### src/rtl/filtr_pkg.sv
// rtl/filtr_pkg.sv - shared constants and helpers for the filter datapath
package filtr_pkg;

    localparam int FILTR_DATA_SIZE = 24;
    localparam int SAMPLE_CNT_SIZE = 16;
    localparam int SAT_ABS_W       = 64;

    // Absolute value of a sign-extended sample of the given width.
    // The most negative value has no positive counterpart, so it
    // saturates to the largest positive value of that width.
    function automatic logic [SAT_ABS_W-1:0] sat_abs(
        input logic signed [SAT_ABS_W-1:0] data,
        input int unsigned                 width
    );
        logic signed [SAT_ABS_W-1:0] most_neg;
        most_neg = -(64'sd1 <<< (width - 1));
        if (data == most_neg)
            sat_abs = ~most_neg;
        else if (data < 0)
            sat_abs = -data;
        else
            sat_abs = data;
    endfunction

endpackage

### src/rtl/filtr_capture_mem.sv
// rtl/filtr_capture_mem.sv - simple dual-port sample RAM with registered read
//
// Ports:
//   clk, reset          clock, asynchronous active-low reset (read register only)
//   wr_en/wr_addr/wr_data  synchronous write port
//   rd_en/rd_addr       read request; rd_data updates on the following edge
//   rd_data             registered read word, holds when rd_en is low
module filtr_capture_mem #(
    parameter  int DATA_SIZE = 24,
    parameter  int DEPTH     = 64,
    localparam int ADDR_SIZE = $clog2(DEPTH)
) (
    input  logic                 clk,
    input  logic                 reset,
    input  logic                 wr_en,
    input  logic [ADDR_SIZE-1:0] wr_addr,
    input  logic [DATA_SIZE-1:0] wr_data,
    input  logic                 rd_en,
    input  logic [ADDR_SIZE-1:0] rd_addr,
    output logic [DATA_SIZE-1:0] rd_data
);

    logic [DATA_SIZE-1:0] mem [DEPTH];

    // The array has no reset so it can map onto block RAM.
    always_ff @(posedge clk) begin
        if (wr_en)
            mem[wr_addr] <= wr_data;
    end

    // Read-before-write: a read and write to the same address in one cycle
    // returns the old word, which is what the full-FIFO read+write case needs.
    always_ff @(posedge clk or negedge reset) begin
        if (!reset)
            rd_data <= '0;
        else if (rd_en)
            rd_data <= mem[rd_addr];
    end

endmodule

### src/rtl/filtr_capture.sv
// rtl/filtr_capture.sv - filter result capture FIFO with sample counter and peak tracker
//
// Optional feature macro: FILTR_CAPTURE_PEAK_EN (enables the absolute-peak tracker;
// when undefined peak_abs is tied to zero).
//
// Ports:
//   clk, reset     clock, asynchronous active-low reset
//   data_in        filter result, captured on each filter_done rising edge
//   filter_done    completion flag, may be held high
//   clear          synchronous flush of FIFO, flags, counter and peak
//   rd_en          read request
//   rd_data        registered read word, qualified by rd_valid
//   rd_valid       one-cycle pulse per accepted read
//   empty, full    FIFO status from count
//   count          number of stored words
//   overflow       sticky dropped-sample flag
//   sample_cnt     filter_done rising edges seen, wrapping
//   peak_abs       largest absolute sample seen
module filtr_capture
    import filtr_pkg::*;
#(
    parameter  int DATA_SIZE = FILTR_DATA_SIZE,
    parameter  int DEPTH     = 64,
    localparam int ADDR_SIZE = $clog2(DEPTH)
) (
    input  logic                       clk,
    input  logic                       reset,
    input  logic [DATA_SIZE-1:0]       data_in,
    input  logic                       filter_done,
    input  logic                       clear,
    input  logic                       rd_en,
    output logic [DATA_SIZE-1:0]       rd_data,
    output logic                       rd_valid,
    output logic                       empty,
    output logic                       full,
    output logic [ADDR_SIZE:0]         count,
    output logic                       overflow,
    output logic [SAMPLE_CNT_SIZE-1:0] sample_cnt,
    output logic [DATA_SIZE-1:0]       peak_abs
);

    logic                 done_q;
    logic                 wr_req;
    logic                 wr_ok;
    logic                 rd_ok;
    logic [ADDR_SIZE-1:0] wr_ptr;
    logic [ADDR_SIZE-1:0] rd_ptr;

    assign empty  = (count == '0);
    assign full   = (count == (ADDR_SIZE+1)'(DEPTH));
    assign wr_req = filter_done & ~done_q;

    // A read while full frees the slot the write lands in, so the write
    // is accepted; a read while empty is ignored even if a write arrives.
    assign rd_ok  = rd_en & ~empty & ~clear;
    assign wr_ok  = wr_req & (~full | rd_en) & ~clear;

    always_ff @(posedge clk or negedge reset) begin
        if (!reset) begin
            done_q     <= 1'b0;
            wr_ptr     <= '0;
            rd_ptr     <= '0;
            count      <= '0;
            rd_valid   <= 1'b0;
            overflow   <= 1'b0;
            sample_cnt <= '0;
        end else begin
            // Tracks the level even during clear so a held flag cannot re-trigger.
            done_q <= filter_done;
            if (clear) begin
                wr_ptr     <= '0;
                rd_ptr     <= '0;
                count      <= '0;
                rd_valid   <= 1'b0;
                overflow   <= 1'b0;
                sample_cnt <= '0;
            end else begin
                rd_valid <= rd_ok;
                if (wr_ok)
                    wr_ptr <= wr_ptr + 1'b1;
                if (rd_ok)
                    rd_ptr <= rd_ptr + 1'b1;
                case ({wr_ok, rd_ok})
                    2'b10:   count <= count + 1'b1;
                    2'b01:   count <= count - 1'b1;
                    default: count <= count;
                endcase
                if (wr_req && !wr_ok)
                    overflow <= 1'b1;
                if (wr_req)
                    sample_cnt <= sample_cnt + 1'b1;
            end
        end
    end

`ifdef FILTR_CAPTURE_PEAK_EN
    logic signed [SAT_ABS_W-1:0] data_ext;
    logic [DATA_SIZE-1:0]        abs_val;

    assign data_ext = SAT_ABS_W'(signed'(data_in));
    assign abs_val  = DATA_SIZE'(sat_abs(data_ext, DATA_SIZE));

    // Dropped samples still count toward the peak.
    always_ff @(posedge clk or negedge reset) begin
        if (!reset)
            peak_abs <= '0;
        else if (clear)
            peak_abs <= '0;
        else if (wr_req && (abs_val > peak_abs))
            peak_abs <= abs_val;
    end
`else
    assign peak_abs = '0;
`endif

    filtr_capture_mem #(
        .DATA_SIZE (DATA_SIZE),
        .DEPTH     (DEPTH)
    ) u_mem (
        .clk     (clk),
        .reset   (reset),
        .wr_en   (wr_ok),
        .wr_addr (wr_ptr),
        .wr_data (data_in),
        .rd_en   (rd_ok),
        .rd_addr (rd_ptr),
        .rd_data (rd_data)
    );

endmodule

### config.mk
export PLATFORM = ihp-sg13g2
export DESIGN_NAME = filtr_capture
export DESIGN_NICKNAME = d
export VERILOG_FILES = /design/src/rtl/filtr_pkg.sv /design/src/rtl/filtr_capture_mem.sv /design/src/rtl/filtr_capture.sv
export SDC_FILE = /design/constraint.sdc
export NUM_CORES = 1
export LEC_CHECK = 0
export BUFFER_PORTS_ARGS = -buffer_cell sg13g2_buf_2
export CORE_MARGIN = 25
export CORE_UTILIZATION = 62
export CTS_CLUSTER_DIAMETER = 60
export DETAILED_ROUTE_END_ITERATION = 10
export HOLD_SLACK_MARGIN = 0.15
export PLACE_DENSITY = 0.82
export REMOVE_ABC_BUFFERS = 1
export SYNTH_ARGS = -nofsm -noshare
export SYNTH_HDL_FRONTEND = slang
export SYNTH_HIERARCHICAL = 1
export SYNTH_SLANG_ARGS = --single-unit
### constraint.sdc
create_clock -name clk -period 2.65 [get_ports clk]
set_clock_uncertainty 0.15 [all_clocks]
set_input_delay 0.1325 -clock clk [delete_from_list [all_inputs] [get_ports clk]]
set_output_delay 0.1325 -clock clk [all_outputs]
set_load 0.05 [all_outputs]
Word-level counts from Yosys, hierarchy flattened. Memories as Yosys holds them, arrays and structs flattened. A register that Yosys moved wholly into a read port is not among the register bits. Cells that the tools add are included.

Bits in writable memories: 1536. Register bits: 38. Output and inout bits: 75. Memories: 1.

Memories: u_mem.mem (words 64, bits a word 24, read ports 1, clocked after memory_dff 1, write ports 1, line filtr_capture_mem.sv:23) `logic [DATA_SIZE-1:0] mem [DEPTH];`.

Mux-type cells: 13. Bitwise gates (word level): 10. Reduce and logical (&&, ||, !) cells: 9. $add $sub $neg: 5. Equality and inequality tests: 3.

Operator list (number): $mux W16 (2); $mux W6 (4); $add A16 B1 Y16 const B (1); $pmux W7 S2 (1); $add A6 B1 Y6 const B (2); $reduce_bool A2 Y1 (4); $add A7 B1 Y7 const B (1); $eq A7 B7 Y1 const B (1); $logic_not A7 Y1 (1); $mux W7 (1); $sub A7 B1 Y7 const B (1); $and A1 B1 Y1 (5); $mux W1 (5); $not A1 Y1 (4); $reduce_bool A3 Y1 (1); $eq A2 B1 Y1 const B (1); $eq A2 B2 Y1 const B (1); $logic_not A1 Y1 (2); $logic_and A1 B1 Y1 (1); $or A1 B1 Y1 (1).

Longest topological paths before layout. Gate-level depths: netlist of the first run.

Depth in word-level cells: 9. Gate-level depth with buffers: 14. Mapped depth without buffers: 9.

Hierarchy. The synthesis of the first run kept the hierarchy.

Modules (own cells, without submodules): filtr_capture_mem (instances 1, cells an instance 4603, area an instance 134466.2 um^2); filtr_capture (instances 1, cells an instance 227, area an instance 3699.5 um^2).

Least setup slack after synthesis of the first run. No wires, ideal clock.

Path type: register -> register. Start point: register count[0]. End point: memory u_mem.mem[56][10]. Path slack: 0.534 ns. Arrival: 1.844 ns. Path buffers: 6. Cell stages (with the launch flop): 14. Library setup time: 0.122 ns. Period minus slack after synthesis: 2.116 ns. Data required time: 2.378 ns. Path through: dfrbpq_1 > nor4_2 > and4_1 > buf_1 > nor3_1 > buf_8 > nor2b_2 > buf_8 > nand2_1 > buf_4 > or2_1 > buf_4 > buf_8 > mux2_1.

Cells in the longest elaborated chain, start to end: 7.

Ends and longest elaborated chain: start: declaration (line filtr_capture.sv:36) `output logic [ADDR_SIZE:0] count,`; start signal: assignment (line filtr_capture.sv:84) `2'b10: count <= count + 1'b1;`; start signal: assignment (line filtr_capture.sv:85) `2'b01: count <= count - 1'b1;`; start signal: assignment (line filtr_capture.sv:86) `default: count <= count;`; $eq A7 B7 Y1 (line filtr_capture.sv:50) `assign full = (count == (ADDR_SIZE+1)'(DEPTH));`; $not A1 Y1 (line filtr_capture.sv:56) `assign wr_ok = wr_req & (~full | rd_en) & ~clear;`; $or A1 B1 Y1 (line filtr_capture.sv:56); $and A1 B1 Y1 (2 in a row) (line filtr_capture.sv:56); via wr_ok (line filtr_capture.sv:44) `logic wr_ok;`; $mux W1 (line filtr_capture_mem.sv:27) `if (wr_en)`; $mux W1 (not written as such) (line filtr_capture_mem.sv:28) `mem[wr_addr] <= wr_data;`; end: declaration (line filtr_capture_mem.sv:23).

The timed path passes the listed nets, and every way through them passes these cells.

Worst setup path after layout of the first run.
Start point: input clear. End point: register u_mem.rd_data[21], read port of u_mem.mem.

Cells in the longest elaborated chain, start to end: 2.

Ends and longest elaborated chain: start: declaration (line filtr_capture.sv:30) `input logic clear,`; $not A1 Y1 (line filtr_capture.sv:55) `assign rd_ok = rd_en & ~empty & ~clear;`; $and A1 B1 Y1 (line filtr_capture.sv:55); via rd_ok (line filtr_capture.sv:45) `logic rd_ok;`; end: declaration (line filtr_capture_mem.sv:20) `output logic [DATA_SIZE-1:0] rd_data`.

The timed path passes the listed nets, and every way through them passes these cells. A chain may end at the register's enable or synchronous reset.

==> flow_metrics.env, run 1 <==
export IMPL_setup_ws_ns=0.00242
export IMPL_cts_clk_slew_worst_paths_ns=0.02
export IMPL_drc=0
export IMPL_finalSetupViolCount=0
export IMPL_syn_avg_cell_area_sq_um=28.6
export IMPL_cts_sinks=1598
export IMPL_endpoint_kind="flop"
export IMPL_cts_buffers=255
export IMPL_synth_compound_area_share_pct=1.45
export IMPL_syn_instance_count=4830
export IMPL_synthMuxAreaShare_pct=32.0
export IMPL_fmax_ghz=0.378
export IMPL_swShare_pct=17.0
export IMPL_crit_path_max_incr_delay_ns=0.47
export IMPL_first_iter_violations=2817
export IMPL_wl_metal4_microns=11400
export IMPL_place_area_sq_mm=0.148
export IMPL_setup_tns_ns=0
export IMPL_yosysTopAreaCell="dfrbpq_1"
export IMPL_yosysMostFrequentCell="dfrbpq_1"
export IMPL_cp_top_family="buffers and inverters"
export IMPL_grt_pass1_vias=47500
export IMPL_n_fill_cell=8062
export IMPL_use_metal3_pct=20.1
export IMPL_yosys_warnings=4
export IMPL_synth_area_leaders="dfrbpq_1, mux2_1, mux4_1"
export IMPL_wirelength_microns=275000
export IMPL_ios=104
export IMPL_placeableCoreArea_sq_mm=0.221
export IMPL_metal3_length_microns=120000
export IMPL_portBuffers=79
export IMPL_status="complete, but fails checks"
export IMPL_wl_per_cell_microns=39.1
export IMPL_fin_nets=7029
export IMPL_cellLeakagePower_nw=5010
export IMPL_use_metal2_pct=31.2
export IMPL_critPathBufInv=7
export IMPL_timing_final_crit_period_ns=2.65
export IMPL_ys_seq_area_share_pct=56.7
export IMPL_whs_path_depth=1
export IMPL_first_pass_iters=5
export IMPL_h_tree_depth=5
export IMPL_hpwlAfterDp_microns=204000
export IMPL_post_route_period_util_pct=99.9
export IMPL_worstPathRequired_ns=2.81
export IMPL_hold_viol_final=0
export IMPL_tap_cells=0
export IMPL_power_density_mw_per_mm2=376
export IMPL_worstPathMaxFanout=8
export IMPL_start_kind="input pin"
export IMPL_seq_power_share_pct=55.6
export IMPL_rsz0062_at_grt="false"
export IMPL_die_w_microns=522
export IMPL_power_switching_mw=10.3
export IMPL_dieArea_sq_mm=0.273
export IMPL_violations="fanout limit"
export IMPL_worstMarginPinSlew_ns=0.693
export IMPL_overflow=0
export IMPL_fin_area_sq_mm=0.161
export IMPL_grt_use_total_pct=12.7
export IMPL_path_class="in2reg"
export IMPL_synth_comb_area_leader="multiplexers"
export IMPL_wl_metal2_microns=142000
export IMPL_reg2reg_depth=11
export IMPL_drive_above_1_share_pct=9.38
export IMPL_drv_slew=0
export IMPL_hp_start="u_mem/mem[52][6]"
export IMPL_grt_busiest_layer="Metal2"
export IMPL_synthTopCellsByCount="dfrbpq_1, mux2_1, mux4_1"
export IMPL_via_count=44800
export IMPL_cp_num_cells=12
export IMPL_clk_latency_ns=0.43
export IMPL_row_count=124
export IMPL_critPathArrivalTime_ns=2.80
export IMPL_max_slew_margin_pct=72.4
export IMPL_r2r_start="count[0]"
export IMPL_area_delta_synth_final_pct=16.7
export IMPL_grt_pass1_wl_microns=400000
export IMPL_die_h_microns=522
export IMPL_grt_use_metal4_pct=0.582
export IMPL_netlist_area_sq_mm=0.138
export IMPL_finish_utilization_pct=73.0
export IMPL_viasPerCell=6.36
export IMPL_ant_nets=0
export IMPL_cts_tree="built"
export IMPL_grt_antenna_before_repair=2
export IMPL_clockBufferDepth=4
export IMPL_drv_fanout=1
export IMPL_synth_simple_gate_area_share_pct=2.67
export IMPL_power_clock_fraction_pct=36.9
export IMPL_root_buffer="buf_16"
export IMPL_cap_violations=0
export IMPL_synth_top_area_share_pct=56.7
export IMPL_synth_xor_area_share_pct=0.315
export IMPL_yosysUniqueCellTypes=40
export IMPL_slowest_stage="a221oi_1"
export IMPL_start_util_pct=62.5
export IMPL_grt_start_max_net_pins=17
export IMPL_crit_path_start="clear"
export IMPL_path_cells="dlygate4sd3_1 -> buf_2 -> dlygate4sd3_1 -> buf_1 -> nor2b_2 -> buf_4 -> buf_2 -> nand2b_2 -> buf_1 -> a221oi_1 -> o21ai_1 -> nand3_1"
export IMPL_peakVddDrop_uv=8990
export IMPL_p_int_mw=50.3
export IMPL_routabilityCongestion=0.517
export IMPL_min_path_type="reg2reg"
export IMPL_ys_flop_type="dfrbpq_1"
export IMPL_ys_ff_latch=1598
export IMPL_place_ws_ns=-0.168
export IMPL_pwr_share_comb_pct=7.6
-- worst reg2reg max path, stage delays in order, from the launching register on --
cell and delay, ns:
dfrbpq_1 0.26, nor4_2 0.09, buf_1 0.15, a21oi_2 0.10, nor2b_2 0.16, buf_4 0.17, buf_2 0.14, nand2b_2 0.17
buf_1 0.20, a221oi_1 0.47, o21ai_1 0.30, nand3_1 0.10
-- worst paths after layout --
check | end | slack, ns
setup / recovery | u_mem/rd_data[21] | 0.002
hold / removal | u_mem/mem[52][6] | 0.16
setup reg to reg | u_mem/rd_data[21] | 0.06
hold reg to reg | u_mem/mem[52][6] | 0.16
max in group asynchronous | sample_cnt[9] | 1.39
min in group asynchronous | sample_cnt[2] | 0.42
-- flip-flops by register name (all words and copies together), names as in the netlist, 6 cells and up --
name           count
wr_ptr             6
count              7
rd_ptr             6
sample_cnt        16
u_mem/mem       1536
u_mem/rd_data     24
-- power by group through the flow --
stage / clock network (mW) / logic [mW] / registers [mW]
finish: 22.3 / 4.59 / 33.6
global route: 23.2 / 4.84 / 33.7
CTS: 22.3 / 4.50 / 33.6
detailed placement: 0 / 4.43 / 33.9
global placement: 0 / 4.38 / 33.9
floorplan: 0 / 4.43 / 34.3
-- routing by layer --
layer | share of wire, % | up-vias
Metal4 | 4.2 | 22
Metal3 | 44 | 1150
Metal1 | - | 22200
Metal2 | 52 | 21400
Metal5 | 0.44 | -
-- logic make-up after synthesis --
kind of cell / count (synthesis)
multiplexers: 1996
flip-flops: 1598
buffers and inverters: 592
AND/OR/NAND/NOR: 417
AO/OA/AOI/OAI: 195
XOR/XNOR: 30
other: 2
-- cell usage in the layout, fill, tap and decap left out, types with 6 or more instances in the layout --
master,instances
o21ai_1,73
buf_1,546
nor2_1,122
mux2_1,1597
nand4_1,28
mux4_1,399
tiehi,1536
inv_1,28
a22oi_1,70
nor3_1,19
buf_16,271
nand2b_1,48
buf_4,36
dlygate4sd3_1,46
a221oi_1,19
nor2b_1,27
tielo,24
and2_1,11
buf_8,51
nand3b_1,6
xnor2_1,13
nand2_1,59
a21oi_1,31
nor4_1,7
nor2_2,25
nand3_1,36
or4_1,6
inv_2,12
buf_2,247
dfrbpq_1,1598
xor2_1,17
-- through the flow --
| step | std cells | power, mW | hold WS (ns) |
|---|---|---|---|
| 3_5_place_dp | 6693 | 38.3 | 0.0970 |
| 6_report | 7037 | 60.6 | 0.163 |
| 3_3_place_gp | 6693 | 38.3 | 0.0928 |
| 4_1_cts | 7033 | 60.4 | 0.155 |
| 2_1_floorplan | 5818 | 38.7 | 0.0147 |
| 5_1_grt | 7036 | 61.7 | 0.170 |
-- timing repair --
| item | in CTS | in global routing |
|---|---|---|
| pin swaps | 0 | 2 |
| resized for setup | 0 | 7 |
| hold buffers | 46 | 0 |
| endpoints found under the hold margin | 969 | 0 |
| setup buffers | 1 | 3 |
| endpoints found under the setup margin | 8 | 100 |
-- area by class of cell --
| class | count | area (sq um) | area share (%) |
|---|---|---|---|
| Antenna cell | 1 | 5.44 | 0.00338 |
| Clock buffer | 272 | 12300 | 7.64 |
| Clock inverter | 21 | 140 | 0.0867 |
| Inverter | 22 | 132 | 0.0822 |
| Multi-Input combinational cell | 2638 | 50300 | 31.2 |
| Sequential cell | 1598 | 78300 | 48.6 |
| Tie cell | 1560 | 11300 | 7.02 |
| Timing Repair Buffer | 925 | 8660 | 5.37 |
Note: power is estimated with default switching activity, not from simulation.
==> run 2, diff against run 1 <==
Settings changed: BUFFER_PORTS_ARGS -buffer_cell sg13g2_buf_2 to -buffer_cell sg13g2_buf_1.
==> run 2 against run 1 <==
Net effect:
- the flow still finishes with violations (fanout limit)
- sequential cell count is the same
- largest cell class unchanged
- via count barely moved
- clock power about the same
- combinational power hardly changed
- count of clock-buffer cells in the layout is 2 lower
- first-iteration DRC count fell by 10%
- highest routed layer unchanged
==> flow_metrics.env, run 2 (synthesis gave the netlist of run 1 again) <==
export IMPL_start_kind="flop"
export IMPL_cts_tree="built"
export IMPL_fin_nets=7033
export IMPL_grt_pass1_vias=47600
export IMPL_grt_use_total_pct=12.7
export IMPL_slowest_stage="o21ai_1"
export IMPL_drv_fanout=1
export IMPL_dieArea_sq_mm=0.273
export IMPL_timing_final_crit_period_ns=2.49
export IMPL_largest_reg_flops=1536
export IMPL_reg2reg_depth=8
export IMPL_hold_end="u_mem/mem[49][0]"
export IMPL_wl_metal2_microns=143000
export IMPL_cts_sinks=1598
export IMPL_regToRegEndpoint="u_mem/rd_data[16]"
export IMPL_wl_per_cell_microns=39.0
export IMPL_worstMarginPinSlew_ns=0.689
export IMPL_grt_start_max_net_pins=17
export IMPL_cap_violations=0
export IMPL_min_path_type="reg2reg"
export IMPL_max_slew_margin_pct=72.5
export IMPL_finalSetupViolCount=0
export IMPL_ant_nets=0
export IMPL_diodes=0
export IMPL_crit_path_max_incr_delay_ns=0.49
export IMPL_first_iter_violations=2528
export IMPL_critPathArrivalTime_ns=2.62
export IMPL_cts_setup_buffers=0
export IMPL_place_ws_ns=0.0373
export IMPL_largestRegisters="u_mem/mem (1536), u_mem/rd_data (24), sample_cnt (16)"
export IMPL_use_metal2_pct=31.1
export IMPL_die_w_microns=522
export IMPL_placeableCoreArea_sq_mm=0.221
export IMPL_drive_above_1_share_pct=8.30
export IMPL_overflow=0
export IMPL_path_cells="buf_8 -> buf_8 -> buf_1 -> buf_2 -> mux4_1 -> mux4_1 -> o21ai_1 -> nand3_1"
export IMPL_wl_metal4_microns=11500
export IMPL_worstPathRequired_ns=2.78
export IMPL_endpoint_kind="flop"
export IMPL_portBuffers=79
export IMPL_start_util_pct=62.5
export IMPL_finish_utilization_pct=72.8
export IMPL_grt_pass1_wl_microns=399000
export IMPL_root_buffer="buf_16"
export IMPL_grt_use_metal4_pct=0.750
export IMPL_first_pass_iters=5
export IMPL_fmax_ghz=0.402
export IMPL_hpwlAfterDp_microns=207000
export IMPL_violations="fanout limit"
export IMPL_row_count=124
export IMPL_h_tree_depth=5
export IMPL_path_class="reg2reg"
export IMPL_viasPerCell=6.36
export IMPL_post_route_period_util_pct=93.9
export IMPL_die_h_microns=522
export IMPL_clockBufferDepth=4
export IMPL_regMostFlops="u_mem/mem"
export IMPL_via_count=44800
export IMPL_cts_clk_slew_worst_paths_ns=0.02
export IMPL_metal3_length_microns=120000
export IMPL_cts_buffers=254
export IMPL_ios=104
export IMPL_drc=0
export IMPL_tap_cells=0
export IMPL_crit_path_start="rd_ptr[2]"
export IMPL_routabilityCongestion=0.534
export IMPL_wirelength_microns=275000
export IMPL_setup_ws_ns=0.161
export IMPL_whs_path_depth=1
export IMPL_grt_busiest_layer="Metal2"
export IMPL_use_metal3_pct=20.2
export IMPL_drv_slew=0
export IMPL_r2r_slack_ns=0.16
export IMPL_area_delta_synth_final_pct=16.4
export IMPL_status="complete, but fails checks"
export IMPL_cellLeakagePower_nw=5000
export IMPL_r2r_start="rd_ptr[2]"
export IMPL_clk_latency_ns=0.44
export IMPL_power_density_mw_per_mm2=376
export IMPL_worstPathMaxFanout=8
export IMPL_rsz0062_at_grt="false"
export IMPL_hp_start="u_mem/mem[49][0]"
export IMPL_grt_antenna_before_repair=2
export IMPL_final_common_cell="dfrbpq_1"
export IMPL_peakVddDrop_uv=10900
export IMPL_final_cell_mix="dfrbpq_1, mux2_1, tiehi"
export IMPL_hold_viol_final=0
run 2: changes by cell type in the layout (fill, tap and decap cells not counted), sizes merged:
| cell | delta |
|---|---|
| antennanp | -1 |
| inv | -1 |
| dlygate4sd3 | -14 |
| buf | +17 |
run 2: routing by layer:
metal | vias up | part of all wire [%]
Metal5 | - | 0.074
Metal1 | 22200 | -
Metal3 | 1111 | 44
Metal2 | 21400 | 52
Metal4 | 19 | 4.2
run 2: per-stage QoR:
step / total power [mW] / cells / hold WS, ns / TNS [ns] / area [sq um]
4_1_cts: 60.3 / 7038 / 0.157 / 0 / 161000
2_1_floorplan: 38.7 / 5818 / 0.0147 / -297.80 / 140000
6_report: 60.4 / 7038 / 0.164 / 0 / 161000
3_5_place_dp: 38.4 / 6716 / 0.126 / 0 / 148000
5_1_grt: 61.5 / 7038 / 0.171 / 0 / 161000
3_3_place_gp: 38.3 / 6716 / 0.109 / 0 / 148000
run 2: cell type report:
class                   instances  area (sq um)
clock inverters                20           125
multi-input cells            2638         50300
tie cells                    1560         11300
flip-flops and latches       1598         78300
fillers                      8256         60100
repair buffers                930          8390
inverters                      22           132
clock buffers                 270         12200
run 2: worst max-delay path by stage:
stage | to | slack (ns) | depth (start not counted)
after global placement | u_mem/rd_data[18] | 0.10 | 10
after CTS | u_mem/rd_data[10] | 0.003 | 10
after detailed placement | u_mem/rd_data[10] | 0.04 | 10
after global routing | u_mem/rd_data[18] | 0.03 | 10
after floorplan | u_mem/rd_data[11] | -8.70 | 6
final | u_mem/rd_data[16] | 0.16 | 8
run 2: what timing repair did:
| item | CTS | global route |
|---|---|---|
| hold endpoints to repair | 549 | 0 |
| setup endpoints to repair | 0 | 8 |
| hold buffers | 32 | 0 |
| gates resized for setup | 0 | 2 |
run 2: critical path: cells and delay by family (launching register included):
family	cells	cell delay (ns)
simple gates	1	0.21
mux	2	0.51
compound gates	1	0.49
buf+inv	4	0.67
flops	1	0.28
run 2: report_power, final:
group,switching [mW],total (mW),internal (mW)
combinational,2.59,4.57,1.98
sequential,0.299,33.7,33.4
clock,7.37,22.2,14.8
total,10.3,60.4,50.1
==> run 3, diff against run 2 <==
Settings changed: RECOVER_POWER from default to 50.
==> run 3 against run 2 <==
Net effect:
- the flow still finishes with violations (fanout limit)
- design area fell by 0.21%
- sequential share of layout area rose by 0.10 points
- critical path depth rose by 2
- die area did not move
- utilization fell by 0.15 points
- hold slack barely moved
- sequential cell count did not move
==> flow_metrics.env, run 3 (synthesis gave the netlist of run 1 again) <==
export IMPL_status="complete, but fails checks"
export IMPL_violations="fanout limit"
export IMPL_cts_buffers=254
export IMPL_path_cells="nor4_2 -> buf_1 -> a21oi_2 -> nor2b_1 -> buf_2 -> nand2b_2 -> buf_1 -> a221oi_1 -> o21ai_1 -> nand3_1"
export IMPL_first_pass_iters=5
export IMPL_metal3_length_microns=120000
export IMPL_grt_use_total_pct=12.7
export IMPL_cellLeakagePower_nw=5000
export IMPL_wirelength_microns=275000
export IMPL_timing_final_crit_period_ns=2.56
export IMPL_path_class="reg2reg"
export IMPL_cp_top_family="compound AO/OA/AOI/OAI gates"
export IMPL_grt_antenna_before_repair=2
export IMPL_grt_start_max_net_pins=17
export IMPL_max_slew_margin_pct=70.2
export IMPL_largest_reg_flops=1536
export IMPL_diodes=0
export IMPL_die_h_microns=522
export IMPL_regToRegEndpoint="u_mem/rd_data[16]"
export IMPL_wl_metal2_microns=144000
export IMPL_pwr_share_comb_pct=7.5
export IMPL_cts_clk_slew_worst_paths_ns=0.03
export IMPL_setup_ws_ns=0.0934
export IMPL_drv_slew=0
export IMPL_fin_nets=7033
export IMPL_p_int_mw=50.1
export IMPL_whs_ns=0.164
export IMPL_cts_setup_buffers=0
export IMPL_fmax_ghz=0.391
export IMPL_reg2reg_depth=10
export IMPL_clk_latency_ns=0.44
export IMPL_finalSetupViolCount=0
export IMPL_critPathArrivalTime_ns=2.71
export IMPL_swShare_pct=17.0
export IMPL_worstPathMaxFanout=8
export IMPL_grt_pass1_vias=47600
export IMPL_first_iter_violations=2536
export IMPL_clockBufferDepth=4
export IMPL_peakVddDrop_uv=10900
export IMPL_via_count=44800
export IMPL_cap_violations=0
export IMPL_critPathBufInv=3
export IMPL_power_clock_fraction_pct=36.7
export IMPL_power_switching_mw=10.3
export IMPL_seq_power_share_pct=55.7
export IMPL_ios=104
export IMPL_portBuffers=79
export IMPL_viasPerCell=6.37
export IMPL_tap_cells=0
export IMPL_start_util_pct=62.5
export IMPL_cpMostUsedCell="buf_1"
export IMPL_power_density_mw_per_mm2=376
export IMPL_die_w_microns=522
export IMPL_regMostFlops="u_mem/mem"
export IMPL_routabilityCongestion=0.534
export IMPL_cts_sinks=1598
export IMPL_root_buffer="buf_16"
export IMPL_r2r_start="count[0]"
export IMPL_final_common_cell="dfrbpq_1"
export IMPL_hold_viol_final=0
export IMPL_ant_nets=0
export IMPL_slowest_stage="o21ai_1"
export IMPL_area_delta_synth_final_pct=16.1
export IMPL_rsz0062_at_grt="false"
export IMPL_whs_path_depth=1
export IMPL_hold_end="u_mem/mem[49][0]"
export IMPL_endpoint_kind="flop"
export IMPL_placeableCoreArea_sq_mm=0.221
export IMPL_drc=0
export IMPL_largestRegisters="u_mem/mem (1536), u_mem/rd_data (24), sample_cnt (16)"
export IMPL_wl_metal4_microns=11000
export IMPL_worstMarginPinSlew_ns=0.748
export IMPL_dieArea_sq_mm=0.273
export IMPL_row_count=124
export IMPL_cts_tree="built"
export IMPL_post_route_period_util_pct=96.5
export IMPL_h_tree_depth=5
export IMPL_min_path_type="reg2reg"
export IMPL_worstPathRequired_ns=2.80
export IMPL_hpwlAfterDp_microns=207000
export IMPL_overflow=0
export IMPL_wl_per_cell_microns=39.1
export IMPL_final_cell_mix="dfrbpq_1, mux2_1, tiehi"
export IMPL_r2r_slack_ns=0.09
export IMPL_drive_above_1_share_pct=7.37
export IMPL_grt_pass1_wl_microns=399000
export IMPL_crit_path_max_incr_delay_ns=0.36
export IMPL_place_ws_ns=0.0373
export IMPL_hp_start="u_mem/mem[49][0]"
export IMPL_start_kind="flop"
export IMPL_drv_fanout=1
==> run 3: cell types whose count changed in the layout (fill, tap and decap cells not counted) <==
cell	change
nor2b_1	+2
nand2_1	+1
buf_1	+54
buf_2	-35
buf_8	-10
nor4_2	-1
nor2_2	-5
inv_1	+2
nor2_1	+5
buf_4	-9
nor2b_2	-2
nand2_2	-1
nor4_1	+1
inv_2	-2
==> run 3: power by group through the flow <==
stage	clock, mW	sequential (mW)	combinational, mW
final	22.2	33.7	4.56
after global routing	23.0	33.7	4.81
after CTS	22.1	33.7	4.48
after detailed placement	0	33.9	4.43
after global placement	0	33.9	4.39
after floorplan	0	34.3	4.43
==> run 3: worst register-to-register path, delay by kind of cell, from the launching register on <==
kind                   cells  stage delay [ns]
AOI/OAI and AO/OA          3             0.75
buffers and inverters      3             0.57
DFF                        1             0.27
and+or+nand+nor            4             0.68
==> run 3: worst max path at each step <==
stage,from,to,slack (ns),cells after the start
6_report,count[0],u_mem/rd_data[16],0.09,10
2_1_floorplan,rd_ptr[2],u_mem/rd_data[11],-8.70,6
3_3_place_gp,count[0],u_mem/rd_data[18],0.10,10
4_1_cts,count[0],u_mem/rd_data[10],0.003,10
3_5_place_dp,count[0],u_mem/rd_data[10],0.04,10
5_1_grt,count[0],u_mem/mem[7][23],0.02,10
==> run 3: layout make-up <==
class,instances,area [sq um]
clock buffers,270,12200
clock inverters,20,125
fillers,8307,60500
inverters,22,129
multi-input cells,2638,50300
flip-flops and latches,1598,78300
tie cells,1560,11300
repair buffers,930,8100
==> run 3: what timing repair did <==
| action | 4_1_cts | 5_1_grt |
|---|---|---|
| hold endpoints to repair | 549 | 0 |
| hold buffers | 32 | 0 |
| setup endpoints to repair | 0 | 8 |
| gates resized for setup | 0 | 2 |
==> run 3: stage by stage <==
step	total power, mW	cells	utilization, %	area, sq um	setup TNS (ns)
final	60.4	7038	72.6	160000	0
after global routing	61.5	7038	72.6	160000	0
after CTS	60.3	7038	72.8	161000	0
after detailed placement	38.4	6716	67.0	148000	0
after global placement	38.3	6716	67.0	148000	0
after floorplan	38.7	5818	-	140000	-297.80
==> run 3: metal layers <==
layer	share of wire (%)	GRT usage, %
Metal5	0.038	0
Metal4	4.0	0.750
Metal3	44	20.2
Metal2	52	31.1
